===== src/rtl/p2s_tx_scheduler_if.sv =====
// Request/serial bundle between the word producers and the shared transmit lane.
// The scheduler takes the slave view; the producers drive through the master view.
interface p2s_tx_scheduler_if #(
  parameter int N_REQ = 4,
  parameter int WIDTH = 8
);
  localparam int OW = (N_REQ > 2) ? $clog2(N_REQ) : 1;

  logic [N_REQ-1:0]       req;
  logic [N_REQ*WIDTH-1:0] data_in;
  logic [N_REQ-1:0]       grant;
  logic                   sout;
  logic                   VO;
  logic                   frame_start;
  logic                   OK;
  logic                   busy;
  logic [OW-1:0]          owner;

  modport master (
    output req, data_in,
    input  grant, sout, VO, frame_start, OK, busy, owner
  );

  modport slave (
    input  req, data_in,
    output grant, sout, VO, frame_start, OK, busy, owner
  );
endinterface


===== src/rtl/p2s_tx_scheduler.sv =====
// Round-robin scheduler that serialises one requester's word at a time, MSB first,
// with a programmable idle gap after every frame.
module p2s_tx_scheduler #(
  parameter int N_REQ = 4,
  parameter int WIDTH = 8,
  parameter int GAP   = 1
) (
  input logic               ck,
  input logic               reset,
  p2s_tx_scheduler_if.slave bus
);
  localparam int OW = (N_REQ > 2) ? $clog2(N_REQ) : 1;
  localparam int CW = $clog2(WIDTH) + 1;
  localparam logic [CW-1:0] CNT_LAST = CW'(WIDTH - 1);
  localparam logic [3:0]    GAP_LAST = 4'((GAP > 0) ? (GAP - 1) : 0);
  localparam logic [OW:0]   N_REQ_W  = (OW + 1)'(N_REQ);

  typedef enum logic [2:0] {
    S_IDLE  = 3'b001,
    S_SHIFT = 3'b010,
    S_GAP   = 3'b100
  } state_t;

  state_t           state_q, state_d;
  logic [WIDTH-1:0] shreg_q, shreg_d;
  logic [CW-1:0]    cnt_q, cnt_d;
  logic [3:0]       gap_q, gap_d;
  logic [OW-1:0]    ptr_q, ptr_d;
  logic [OW-1:0]    owner_q, owner_d;
  logic [N_REQ-1:0] grant_q, grant_d;
  logic             ok_q, ok_d;

  logic [2*N_REQ-1:0] req_dbl;
  logic [N_REQ-1:0]   req_rot;
  logic [OW-1:0]      sel_off;
  logic [OW:0]        sel_sum;
  logic [OW:0]        nxt_sum;
  logic [OW-1:0]      sel_idx;
  logic [OW-1:0]      sel_next;
  logic               sel_found;
  logic [WIDTH-1:0]   sel_word;
  logic               vo_w;

  // Rotate requests so bit 0 is the pointer position; the lowest set bit of the
  // rotated vector is the winner, and its offset is added back modulo N_REQ.
  always_comb begin
    req_dbl   = {bus.req, bus.req};
    req_rot   = N_REQ'(req_dbl >> ptr_q);
    sel_found = 1'b0;
    sel_off   = '0;
    for (int d = N_REQ - 1; d >= 0; d--) begin
      if (req_rot[d]) begin
        sel_found = 1'b1;
        sel_off   = OW'(d);
      end
    end
    sel_sum  = {1'b0, ptr_q} + {1'b0, sel_off};
    sel_idx  = (sel_sum >= N_REQ_W) ? OW'(sel_sum - N_REQ_W) : sel_sum[OW-1:0];
    nxt_sum  = {1'b0, sel_idx} + (OW + 1)'(1);
    sel_next = (nxt_sum >= N_REQ_W) ? OW'(nxt_sum - N_REQ_W) : nxt_sum[OW-1:0];
    sel_word = '0;
    for (int i = 0; i < N_REQ; i++) begin
      if (sel_idx == OW'(i)) begin
        sel_word = bus.data_in[i*WIDTH +: WIDTH];
      end
    end
  end

  always_comb begin
    state_d = state_q;
    shreg_d = shreg_q;
    cnt_d   = cnt_q;
    gap_d   = gap_q;
    ptr_d   = ptr_q;
    owner_d = owner_q;
    grant_d = '0;
    ok_d    = 1'b0;
    case (state_q)
      S_IDLE: begin
        if (sel_found) begin
          state_d = S_SHIFT;
          shreg_d = sel_word;
          owner_d = sel_idx;
          ptr_d   = sel_next;
          cnt_d   = '0;
          grant_d = N_REQ'(1) << sel_idx;
        end
      end
      S_SHIFT: begin
        shreg_d = {shreg_q[WIDTH-2:0], 1'b0};
        cnt_d   = cnt_q + CW'(1);
        if (cnt_q == CNT_LAST) begin
          ok_d  = 1'b1;
          cnt_d = '0;
          gap_d = '0;
          if (GAP > 0) begin
            state_d = S_GAP;
          end else begin
            state_d = S_IDLE;
          end
        end
      end
      S_GAP: begin
        if (gap_q == GAP_LAST) begin
          state_d = S_IDLE;
          gap_d   = '0;
        end else begin
          gap_d = gap_q + 4'd1;
        end
      end
      default: begin
        state_d = S_IDLE;
      end
    endcase
  end

  always_ff @(posedge ck) begin
    if (reset) begin
      state_q <= S_IDLE;
      shreg_q <= '0;
      cnt_q   <= '0;
      gap_q   <= '0;
      ptr_q   <= '0;
      owner_q <= '0;
      grant_q <= '0;
      ok_q    <= 1'b0;
    end else begin
      state_q <= state_d;
      shreg_q <= shreg_d;
      cnt_q   <= cnt_d;
      gap_q   <= gap_d;
      ptr_q   <= ptr_d;
      owner_q <= owner_d;
      grant_q <= grant_d;
      ok_q    <= ok_d;
    end
  end

  assign vo_w            = (state_q == S_SHIFT);
  assign bus.VO          = vo_w;
  assign bus.sout        = vo_w & shreg_q[WIDTH-1];
  assign bus.frame_start = vo_w & (cnt_q == '0);
  assign bus.grant       = grant_q;
  assign bus.OK          = ok_q;
  assign bus.busy        = (state_q != S_IDLE);
  assign bus.owner       = owner_q;
endmodule


===== src/flat_wrapper.sv =====
// flat-port wrapper written by rule: the top's interface ports become plain ports
module p2s_tx_scheduler_flat 
#(
  parameter int N_REQ = 4,
  parameter int WIDTH = 8,
  parameter int GAP   = 1
)
  (ck, reset, bus_req, bus_data_in, bus_grant, bus_sout, bus_VO, bus_frame_start, bus_OK, bus_busy, bus_owner);
  p2s_tx_scheduler_if #(.N_REQ(N_REQ), .WIDTH(WIDTH)) bus_i ();
  input logic ck;
  input logic reset;
  input wire logic [$bits(bus_i.req)-1:0] bus_req;
  input wire logic [$bits(bus_i.data_in)-1:0] bus_data_in;
  output wire logic [$bits(bus_i.grant)-1:0] bus_grant;
  output wire logic [$bits(bus_i.sout)-1:0] bus_sout;
  output wire logic [$bits(bus_i.VO)-1:0] bus_VO;
  output wire logic [$bits(bus_i.frame_start)-1:0] bus_frame_start;
  output wire logic [$bits(bus_i.OK)-1:0] bus_OK;
  output wire logic [$bits(bus_i.busy)-1:0] bus_busy;
  output wire logic [$bits(bus_i.owner)-1:0] bus_owner;
  assign bus_i.req = bus_req;
  assign bus_i.data_in = bus_data_in;
  assign bus_grant = bus_i.grant;
  assign bus_sout = bus_i.sout;
  assign bus_VO = bus_i.VO;
  assign bus_frame_start = bus_i.frame_start;
  assign bus_OK = bus_i.OK;
  assign bus_busy = bus_i.busy;
  assign bus_owner = bus_i.owner;
  p2s_tx_scheduler #(.N_REQ(N_REQ), .WIDTH(WIDTH), .GAP(GAP)) u_core (.ck(ck), .reset(reset), .bus(bus_i));
endmodule

===== config.mk =====
export PLATFORM = ihp-sg13g2
export DESIGN_NAME = p2s_tx_scheduler_flat
export DESIGN_NICKNAME = d
export VERILOG_FILES = /design/src/rtl/p2s_tx_scheduler_if.sv /design/src/rtl/p2s_tx_scheduler.sv /design/src/flat_wrapper.sv
export SDC_FILE = /design/constraint.sdc
export NUM_CORES = 1
export LEC_CHECK = 0
export BUFFER_PORTS_ARGS = -buffer_cell sg13g2_buf_2
export CAP_MARGIN = 10
export CORE_MARGIN = 20
export CORE_UTILIZATION = 39
export DETAILED_ROUTE_END_ITERATION = 10
export HOLD_SLACK_MARGIN = 0.12
export PLACE_DENSITY = 0.68
export SLEW_MARGIN = 20
export SYNTH_ARGS = -nofsm -noshare
export SYNTH_HDL_FRONTEND = slang
export SYNTH_SLANG_ARGS = --single-unit

===== constraint.sdc =====
create_clock -name ck -period 1 [get_ports ck]
set_input_delay 0.15 -clock ck [delete_from_list [all_inputs] [get_ports ck]]
set_output_delay 0.15 -clock ck [all_outputs]
set_load 0.05 [all_outputs]

**Yosys cells after proc, flatten, opt, wreduce, memory -nomap -nowiden**

Index checks and enable logic that the tools add are counted.
W data, S select, Z words.

- Flip-flop bits (word level): 28
- Input port bits: 38
- Output and inout port bits: 11
- Word-level logic and storage cells: 72

- $add $sub $neg: 6
- Magnitude comparators: 2
- Eq/ne operators: 11
- Shift-type cells: 2
- Multiplexer cells: 27
- Bitwise operators: 5
- Reduce and logical (&&, ||, !) cells: 11

Operators with widths:

| operator | number |
|---|---|
| $mux W8 | 5 |
| $mux W4 | 4 |
| $pmux W4 S2 | 2 |
| $pmux W8 S2 | 1 |
| $mux W2 | 6 |
| $mux W3 | 3 |
| $pmux W3 S3 | 1 |
| $add A4 B1 Y4 const B | 2 |
| $logic_not A4 Y1 | 2 |
| $shr A8 B2 Y4 | 1 |
| $ge A3 B3 Y1 const B | 2 |
| $reduce_and A2 Y1 | 3 |
| $mux W1 | 5 |
| $eq A2 B2 Y1 const B | 2 |
| $eq A4 B3 Y1 const B | 1 |
| $ne A2 B1 Y1 const B | 2 |
| $reduce_bool A2 Y1 | 2 |
| $shl A1 B2 Y4 const A | 1 |
| $sub A2 B1 Y2 const B | 2 |
| $add A2 B1 Y3 const B | 1 |
| $add A2 B2 Y3 | 1 |
| $eq A3 B1 Y1 const B | 1 |
| $eq A3 B2 Y1 const B | 1 |
| $eq A3 B3 Y1 const B | 1 |
| 9 further kinds | 12 |

**Logic depth before layout (Yosys ltp)**

Gate-level depths: netlist of run 1.

- Depth after elaboration: 15
- Gate-level depth with buffers: 7
- Gate-level depth less buffers: 6

**Worst setup path before layout of run 1**

OpenSTA, ideal clock, no wires.

- Path kind: flip-flop to output port
- From: reg u_core.state_q[2]
- To: out bus_frame_start
- Data arrival time: 1,267 ps
- Data required time: 850 ps
- Setup slack: -417 ps
- Cell stages (with the launch flop): 5
- Cells stage by stage: dfrbpq_1 > inv_1 > nand3_1 > buf_4 > nor4_1

- Cells in the longest elaborated chain, start to end: 2

Ends and longest elaborated chain:

| item | line | source |
|---|---|---|
| from (decl) | p2s_tx_scheduler.sv:24 | `state_t state_q, state_d;` |
| from (signal assigned) | p2s_tx_scheduler.sv:128 | `state_q <= state_d;` |
| $eq A3 B2 Y1 | p2s_tx_scheduler.sv:139 | `assign vo_w = (state_q == S_SHIFT);` |
| $and A1 B1 Y1 | p2s_tx_scheduler.sv:142 | `assign bus.frame_start = vo_w & (cnt_q == '0);` |
| to (decl) | flat_wrapper.sv:17 | `output wire logic [$bits(bus_i.frame_start)-1:0] bus_frame_start;` |

No other way between the ends.

**Final worst setup path of run 1**

- From: reg u_core.ptr_q[0]
- To: reg u_core.shreg_q[0]

- Cells in the longest elaborated chain, start to end: 15

Ends and longest elaborated chain:

| item | line | source |
|---|---|---|
| from (decl) | p2s_tx_scheduler.sv:28 | `logic [OW-1:0] ptr_q, ptr_d;` |
| from (signal assigned) | p2s_tx_scheduler.sv:132 | `ptr_q <= ptr_d;` |
| $shr A8 B2 Y4 | p2s_tx_scheduler.sv:48 | `req_rot = N_REQ'(req_dbl >> ptr_q);` |
| $mux W2 (4 in series) | p2s_tx_scheduler.sv:52 | `if (req_rot[d]) begin` |
| $add A2 B2 Y3 | p2s_tx_scheduler.sv:57 | `sel_sum = {1'b0, ptr_q} + {1'b0, sel_off};` |
| $ge A3 B3 Y1 or $sub A2 B1 Y2 (tied branches) | p2s_tx_scheduler.sv:58 | `sel_idx = (sel_sum >= N_REQ_W) ? OW'(sel_sum - N_REQ_W) : sel_sum[OW-1:0];` |
| $mux W2 | p2s_tx_scheduler.sv:58 |  |
| $logic_not A2 Y1 | p2s_tx_scheduler.sv:63 | `if (sel_idx == OW'(i)) begin` |
| $mux W8 (4 in series) | p2s_tx_scheduler.sv:63 |  |
| $mux W8 | p2s_tx_scheduler.sv:80 | `if (sel_found) begin` |
| $pmux W8 S2 | p2s_tx_scheduler.sv:78 | `case (state_q)` |
| to (signal assigned) | p2s_tx_scheduler.sv:129 | `shreg_q <= shreg_d;` |
| to (decl) | p2s_tx_scheduler.sv:25 | `logic [WIDTH-1:0] shreg_q, shreg_d;` |

Several ways; a longest one is shown, not always the timed one. The select of a mux whose other input is x is not followed.
A chain may end at the register's enable or synchronous reset.

==> metrics.cfg, run 1 <==
[clock_tree]
numCtsBuffers = 5
cts.sinks = 28
ctsLongestPathBuffers = 2
cts_max_level = 2
cts_tree = done
cts_root_buf = buf_4
clkTransAtPathRegs_ns = 0.05
clk_latency_ns = 0.20

[route]
routed_wl_um = 8030
drt_first_pass_iters = 4
drc = 0
drt_iter0_drc = 102
via_per_inst = 5.55
num_vias = 2026
wl_per_cell_um = 22.0
final_antenna_net_count = 0

[hold_path]
min_path_type = in -> reg
worstHoldStart = bus_data_in[30]
min_delay_path_depth = 3
whs_endpoint = u_core.shreg_q[6]

[power]
p_switching_mw = 0.736
intPower_mw = 2.35
p_clk_share_pct = 14.3
swShare_pct = 23.9
ir_worst_vdd_v = 0.00527
p_comb_share_pct = 30.7
p_per_area_nw_per_um2 = 630
power_leakage_nw = 237
total_power_mw = 3.08
p_seq_share_pct = 55.1

[timing]
drv_fanout = 0
tightestPinTransition_ns = 0.199
max_freq_mhz = 881
slew_headroom_pct = 92.1
fin_crit_sh_pct = 114
rsz0062_at_grt = true
fin_skew_ns = 0.00590
slew_viol_final = 0
min_period_ns = 1.14
holdWs_ns = 0.178
final.setup.worst_slack_ns = -0.135
setup_viol = 19
hold_viol = 0
fin_tns_setup_ns = -1.36

[worst_setup_path]
cp.arrival_ns = 1.19
worstSetupStartpointType = flop
reg2reg_depth = 7
critPathKind = reg -> reg
ff2ff_setup_slack_ns = -0.14
worstReg2RegEnd = u_core.shreg_q[0]
crit_path_end_kind = flop
cp.required_ns = 1.05
worstPathMaxFanout = 8
timing.rr.start = u_core.ptr_q[0]

[layout]
area_growth_pct = 44.9
multi_input_area_um2 = 1650
ff_latch_area_um2 = 1380
finish.utilization_pct = 60.7
layout.nets = 404
stdcell_count = 365
drive_gt1_share_pct = 31.8
diodes = 0
nFillCells = 413
finalInstanceArea_um2 = 4890

[placement]
dp_hpwl_um = 6090
dp.cells = 328
routabilityCongestion = 0.536
io_buffers = 48
pre_cts_ws_ns = -0.180
postPlaceCellArea_um2 = 4270

[global_route]
grt-ovfl-total = 0
grt_usage_pct = 6.10
grt_max_degree = 9
grt_pass1_vias = 2064
grt_pass1_wl_um = 12300
antenna_found_initial = 0

[run_status]
violations = setup timing
status = complete, but fails checks

[logic_synthesis]
synth_cells = 207
ys_warn_count = 1
synthFlopType = dfrbpq_1
synth.cell_area_um2 = 3380
seq_area_frac_synth_pct = 40.6
ys_ff_latch = 28
syn_area_per_cell_um2 = 16.3
ys_types = 36

[floorplanning]
io_pins = 49
coreArea_um2 = 8050
rows = 23
dieArea_um2 = 17700
die_x_um = 133
tapCellCount = 0
die_h_um = 133
initial_core_util_pct = 41.9

[job]
drv_cap = 0

[cells by family (layout without fill, tap and decap cells)]
family          Yosys count  after routing  share of synthesized area, %
simple gates             79             79                          22.9
compound gates           68             68                          22.6
flops                    28             28                          40.6
buf+inv                  28            159                          12.3
xor+xnor                  2              2                         0.860
other cells               1             28                         0.215
mux                       1              1                         0.537
[critical path, cell delays in order (launching register included)]
cell,delay (ns)
dfrbpq_2,0.22
buf_1,0.09
nor4_2,0.14
a22oi_1,0.08
o21ai_1,0.07
buf_8,0.12
a221oi_1,0.09
a221oi_1,0.17
[metal layers]
layer | wire length (um) | share of wire, % | vias to the layer above | GRT usage, %
Metal1 | - | - | 1067 | -
Metal2 | 4240 | 53 | 897 | 15.3
Metal3 | 3420 | 43 | 60 | 9.58
Metal4 | 348 | 4.3 | 2 | 0.295
Metal5 | 12 | 0.15 | - | 0
[cell type report]
cell class,count,share of cell area [%]
Timing Repair Buffer,140,30.5
Sequential cell,28,28.2
Multi-Input combinational cell,150,33.7
Inverter,13,1.78
Clock buffer,6,1.63
Tie cell,28,4.15
[Yosys cell counts, types with 2 or more instances]
cell type | instances | area (um^2)
nor3_1 | 3 | 27.2
nand2_1 | 15 | 109
inv_1 | 10 | 54.4
a221oi_1 | 17 | 247
a21oi_1 | 14 | 127
inv_2 | 2 | 14.5
nor2_1 | 13 | 94.3
o21ai_1 | 16 | 145
nand2b_2 | 3 | 43.5
nand2b_1 | 4 | 36.3
buf_16 | 2 | 90.7
buf_4 | 5 | 72.6
nor2b_1 | 8 | 72.6
a21o_1 | 8 | 102
nand3b_1 | 4 | 50.8
nand4_1 | 2 | 21.8
or3_1 | 2 | 25.4
a22oi_1 | 13 | 141
nand3_1 | 9 | 81.6
dfrbpq_1 | 28 | 1370
or2_1 | 2 | 18.1
nor4_1 | 2 | 21.8
nor4_2 | 3 | 65.3
buf_8 | 7 | 165
and2_1 | 3 | 27.2
and3_1 | 2 | 25.4
[cells in the final DEF, fill, tap and decap left out, types with 4 or more instances in the layout]
cell type  instances
buf_1             60
buf_2             58
tiehi             28
dfrbpq_1          23
buf_8             19
a221oi_1          17
o21ai_1           16
nand2_1           13
a22oi_1           13
nor2_1            11
a21oi_1           11
nand3_1            9
inv_1              8
a21o_1             8
nor2b_1            7
buf_4              7
nor4_2             5
dfrbpq_2           5
nand2b_1           4
nand3b_1           4
[flip-flops by register name, summed over array words and instances, names as in the netlist]
name              count
u_core.bus.OK         1
u_core.bus.grant      4
u_core.bus.owner      2
u_core.cnt_q          4
u_core.gap_q          4
u_core.ptr_q          2
u_core.shreg_q        8
u_core.state_q        3
[timing repair]
item,4_1_cts,5_1_grt
pin swaps,22,32
gates resized for setup,16,36
endpoints found under the hold margin,1,0
endpoints found under the setup margin,14,29
setup buffers,19,19
hold buffers,1,0
[power by group through the flow]
stage	combinational, mW	clock (mW)	sequential [mW]
CTS	0.839	0.451	1.70
detailed placement	0.763	0	1.72
global route	1.02	0.494	1.70
global placement	0.757	0	1.72
floorplan	0.472	0	1.74
finish	0.946	0.440	1.70
[worst max-delay path by stage]
stage / from / endpoint / slack (ns) / depth (start not counted)
after global routing: u_core.ptr_q[0] / u_core.shreg_q[1] / -0.19 / 7
after detailed placement: bus_req[2] / u_core.shreg_q[0] / -0.18 / 8
after floorplan: u_core.state_q[0] / bus_frame_start / -0.07 / 4
final: u_core.ptr_q[0] / u_core.shreg_q[0] / -0.14 / 7
after global placement: bus_req[2] / u_core.shreg_q[0] / -0.18 / 8
after CTS: u_core.state_q[2] / bus_frame_start / -0.12 / 6
Note: power is estimated with default switching activity, not from simulation.
==> run 2, diff against run 1 <==
--- a/config.mk
+++ b/config.mk
@@ -12,6 +12,7 @@
 export DETAILED_ROUTE_END_ITERATION = 10
 export HOLD_SLACK_MARGIN = 0.12
 export PLACE_DENSITY = 0.68
+export RECOVER_POWER = 100
 export SLEW_MARGIN = 20
 export SYNTH_ARGS = -nofsm -noshare
 export SYNTH_HDL_FRONTEND = slang
==> run 2 against run 1 <==
Net effect: the flow still finishes with violations (setup timing); clock-buffer cell count did not move; global-route usage stayed put; register-to-register slack is essentially flat; sequential power about the same; combinational power fell by 0.6%; critical path depth is 1 higher; critical endpoint is now u_core.shreg_q[4]; largest cell class unchanged.
==> metrics.cfg, run 2 (same netlist as run 1, synthesis figures left out) <==
[layout]
layout_commonest_cell = buf_1  ; unchanged
diodes = 0  ; unchanged
layout.nets = 404  ; unchanged
layout_common_cells = buf_1, buf_2, tiehi  ; unchanged
drive_gt1_share_pct = 29.0  ; was 31.8%
stdcell_count = 365  ; unchanged
area_growth_pct = 44.3  ; was 44.9%
nFillCells = 419  ; was 413
finish.utilization_pct = 60.5  ; was 60.7%
largest_register_ffs = 8  ; unchanged
top_register = u_core.shreg_q  ; unchanged

[floorplanning]
rows = 23  ; unchanged
io_pins = 49  ; unchanged
coreArea_um2 = 8050  ; unchanged
tapCellCount = 0  ; unchanged
die_h_um = 133  ; unchanged
die_x_um = 133  ; unchanged
dieArea_um2 = 17700  ; unchanged
initial_core_util_pct = 41.9  ; unchanged

[placement]
pre_cts_ws_ns = -0.180  ; unchanged
routabilityCongestion = 0.536  ; unchanged
io_buffers = 48  ; unchanged
dp.cells = 328  ; unchanged
dp_hpwl_um = 6090  ; unchanged

[timing]
fin_crit_sh_pct = 113  ; was 114%
final.setup.worst_slack_ns = -0.132  ; was -0.135 ns
fin_skew_ns = 0.00600  ; was 0.00590 ns
max_freq_mhz = 884  ; was 881 MHz
rsz0062_at_grt = true  ; unchanged
slew_headroom_pct = 90.9  ; was 92.1%
drv_fanout = 0  ; unchanged
min_period_ns = 1.13  ; was 1.14 ns
tightestPinTransition_ns = 0.227  ; was 0.199 ns
slew_viol_final = 0  ; unchanged
hold_viol = 0  ; unchanged
holdWs_ns = 0.178  ; about the same
setup_viol = 20  ; was 19

[global_route]
grt-ovfl-total = 0  ; unchanged
grt_pass1_wl_um = 12300  ; unchanged
grt_max_degree = 9  ; unchanged
grt_usage_pct = 6.10  ; unchanged
antenna_found_initial = 0  ; unchanged
grt_pass1_vias = 2064  ; unchanged

[hold_path]
min_path_type = in -> reg  ; unchanged

[route]
via_per_inst = 5.58  ; was 5.55
metal2Wirelength_um = 4240  ; about the same
wl_per_cell_um = 22.0  ; about the same
final_antenna_net_count = 0  ; unchanged
drt_iter0_drc = 115  ; was 102
drc = 0  ; unchanged
num_vias = 2038  ; was 2026
dr_wl_metal4_um = 358  ; was 348 um
routed_wl_um = 8040  ; was 8030 um
drt_first_pass_iters = 4  ; unchanged
metal3WireLength_um = 3420  ; about the same

[power]
p_switching_mw = 0.737  ; was 0.736 mW
p_comb_share_pct = 30.6  ; was 30.7%
intPower_mw = 2.34  ; was 2.35 mW
ir_worst_vdd_v = 0.00526  ; was 0.00527 V
p_per_area_nw_per_um2 = 631  ; was 630 nW/um^2
p_seq_share_pct = 55.1  ; about the same
total_power_mw = 3.08  ; about the same
power_leakage_nw = 236  ; was 237 nW
swShare_pct = 23.9  ; about the same
p_clk_share_pct = 14.3  ; about the same

[worst_setup_path]
critPathKind = reg -> reg  ; unchanged
crit_path_end_kind = flop  ; unchanged
cp.arrival_ns = 1.20  ; was 1.19 ns
cp.required_ns = 1.06  ; was 1.05 ns
worstPathMaxFanout = 8  ; unchanged
worstSetupStartpointType = flop  ; unchanged

[run_status]
status = complete, but fails checks  ; unchanged
violations = setup timing  ; unchanged

[clock_tree]
cts_tree = done  ; unchanged
ctsLongestPathBuffers = 2  ; unchanged
cts.sinks = 28  ; unchanged
cts_max_level = 2  ; unchanged
cts_root_buf = buf_4  ; unchanged
clkTransAtPathRegs_ns = 0.05  ; about the same
clk_latency_ns = 0.20  ; about the same
numCtsBuffers = 5  ; unchanged

[job]
drv_cap = 0  ; unchanged

[run 2: layout make-up]
| cell class | count | area (um^2) | share of cell area, % |
|---|---|---|---|
| Multi-Input combinational cell | 150 | 1650 | 33.8 |
| Clock buffer | 6 | 79.8 | 1.64 |
| Timing Repair Buffer | 140 | 1480 | 30.3 |
| Inverter | 13 | 87.1 | 1.79 |
| Tie cell | 28 | 203 | 4.17 |
| Sequential cell | 28 | 1380 | 28.3 |
[run 2: path summary, 6_finish.rpt]
| kind | from | to | slack [ns] | cells after the start |
|---|---|---|---|---|
| min | bus_data_in[30] | u_core.shreg_q[6] | 0.18 | 3 |
| min reg2reg | u_core.bus.owner[1] | u_core.bus.owner[1] | 0.31 | 2 |
| max | u_core.ptr_q[1] | u_core.shreg_q[4] | -0.13 | 8 |
| max reg2reg | u_core.ptr_q[1] | u_core.shreg_q[4] | -0.13 | 8 |
[run 2: power by group through the flow]
stage          Clock [mW]  Sequential (mW)  Combinational, mW
6_report            0.441             1.70              0.940
5_1_grt             0.494             1.70               1.02
4_1_cts             0.451             1.70              0.839
3_5_place_dp            0             1.72              0.763
3_3_place_gp            0             1.72              0.757
2_1_floorplan           0             1.74              0.472
[run 2: critical path, stage by stage (launching register included)]
cell,delay [ns]
dfrbpq_2,0.20
buf_8,0.09
buf_8,0.07
or3_1,0.12
nand4_1,0.06
buf_4,0.11
and3_1,0.11
o21ai_1,0.09
a221oi_1,0.14
[run 2: repair_timing]
item,in CTS,in global routing
gates cloned,0,0
resized for setup,16,36
pin swaps,22,32
endpoints found under the setup margin,14,29
endpoints found under the hold margin,1,0
hold buffers,1,0
setup buffers,19,19
[run 2: stage by stage]
step	TNS (ns)	instance area (um^2)
finish	-1.54	4870
global route	-3.02	4870
CTS	-1.29	4570
detailed placement	-1.53	4270
global placement	-1.22	4270
floorplan	-0.0730	3590
[run 2: per-layer routing]
layer	track usage, %	vias up	part of all wire, %
Metal2	15.3	904	53
Metal4	0.295	2	4.5
Metal1	-	1068	-
Metal3	9.58	64	43
Metal5	0	-	0.15
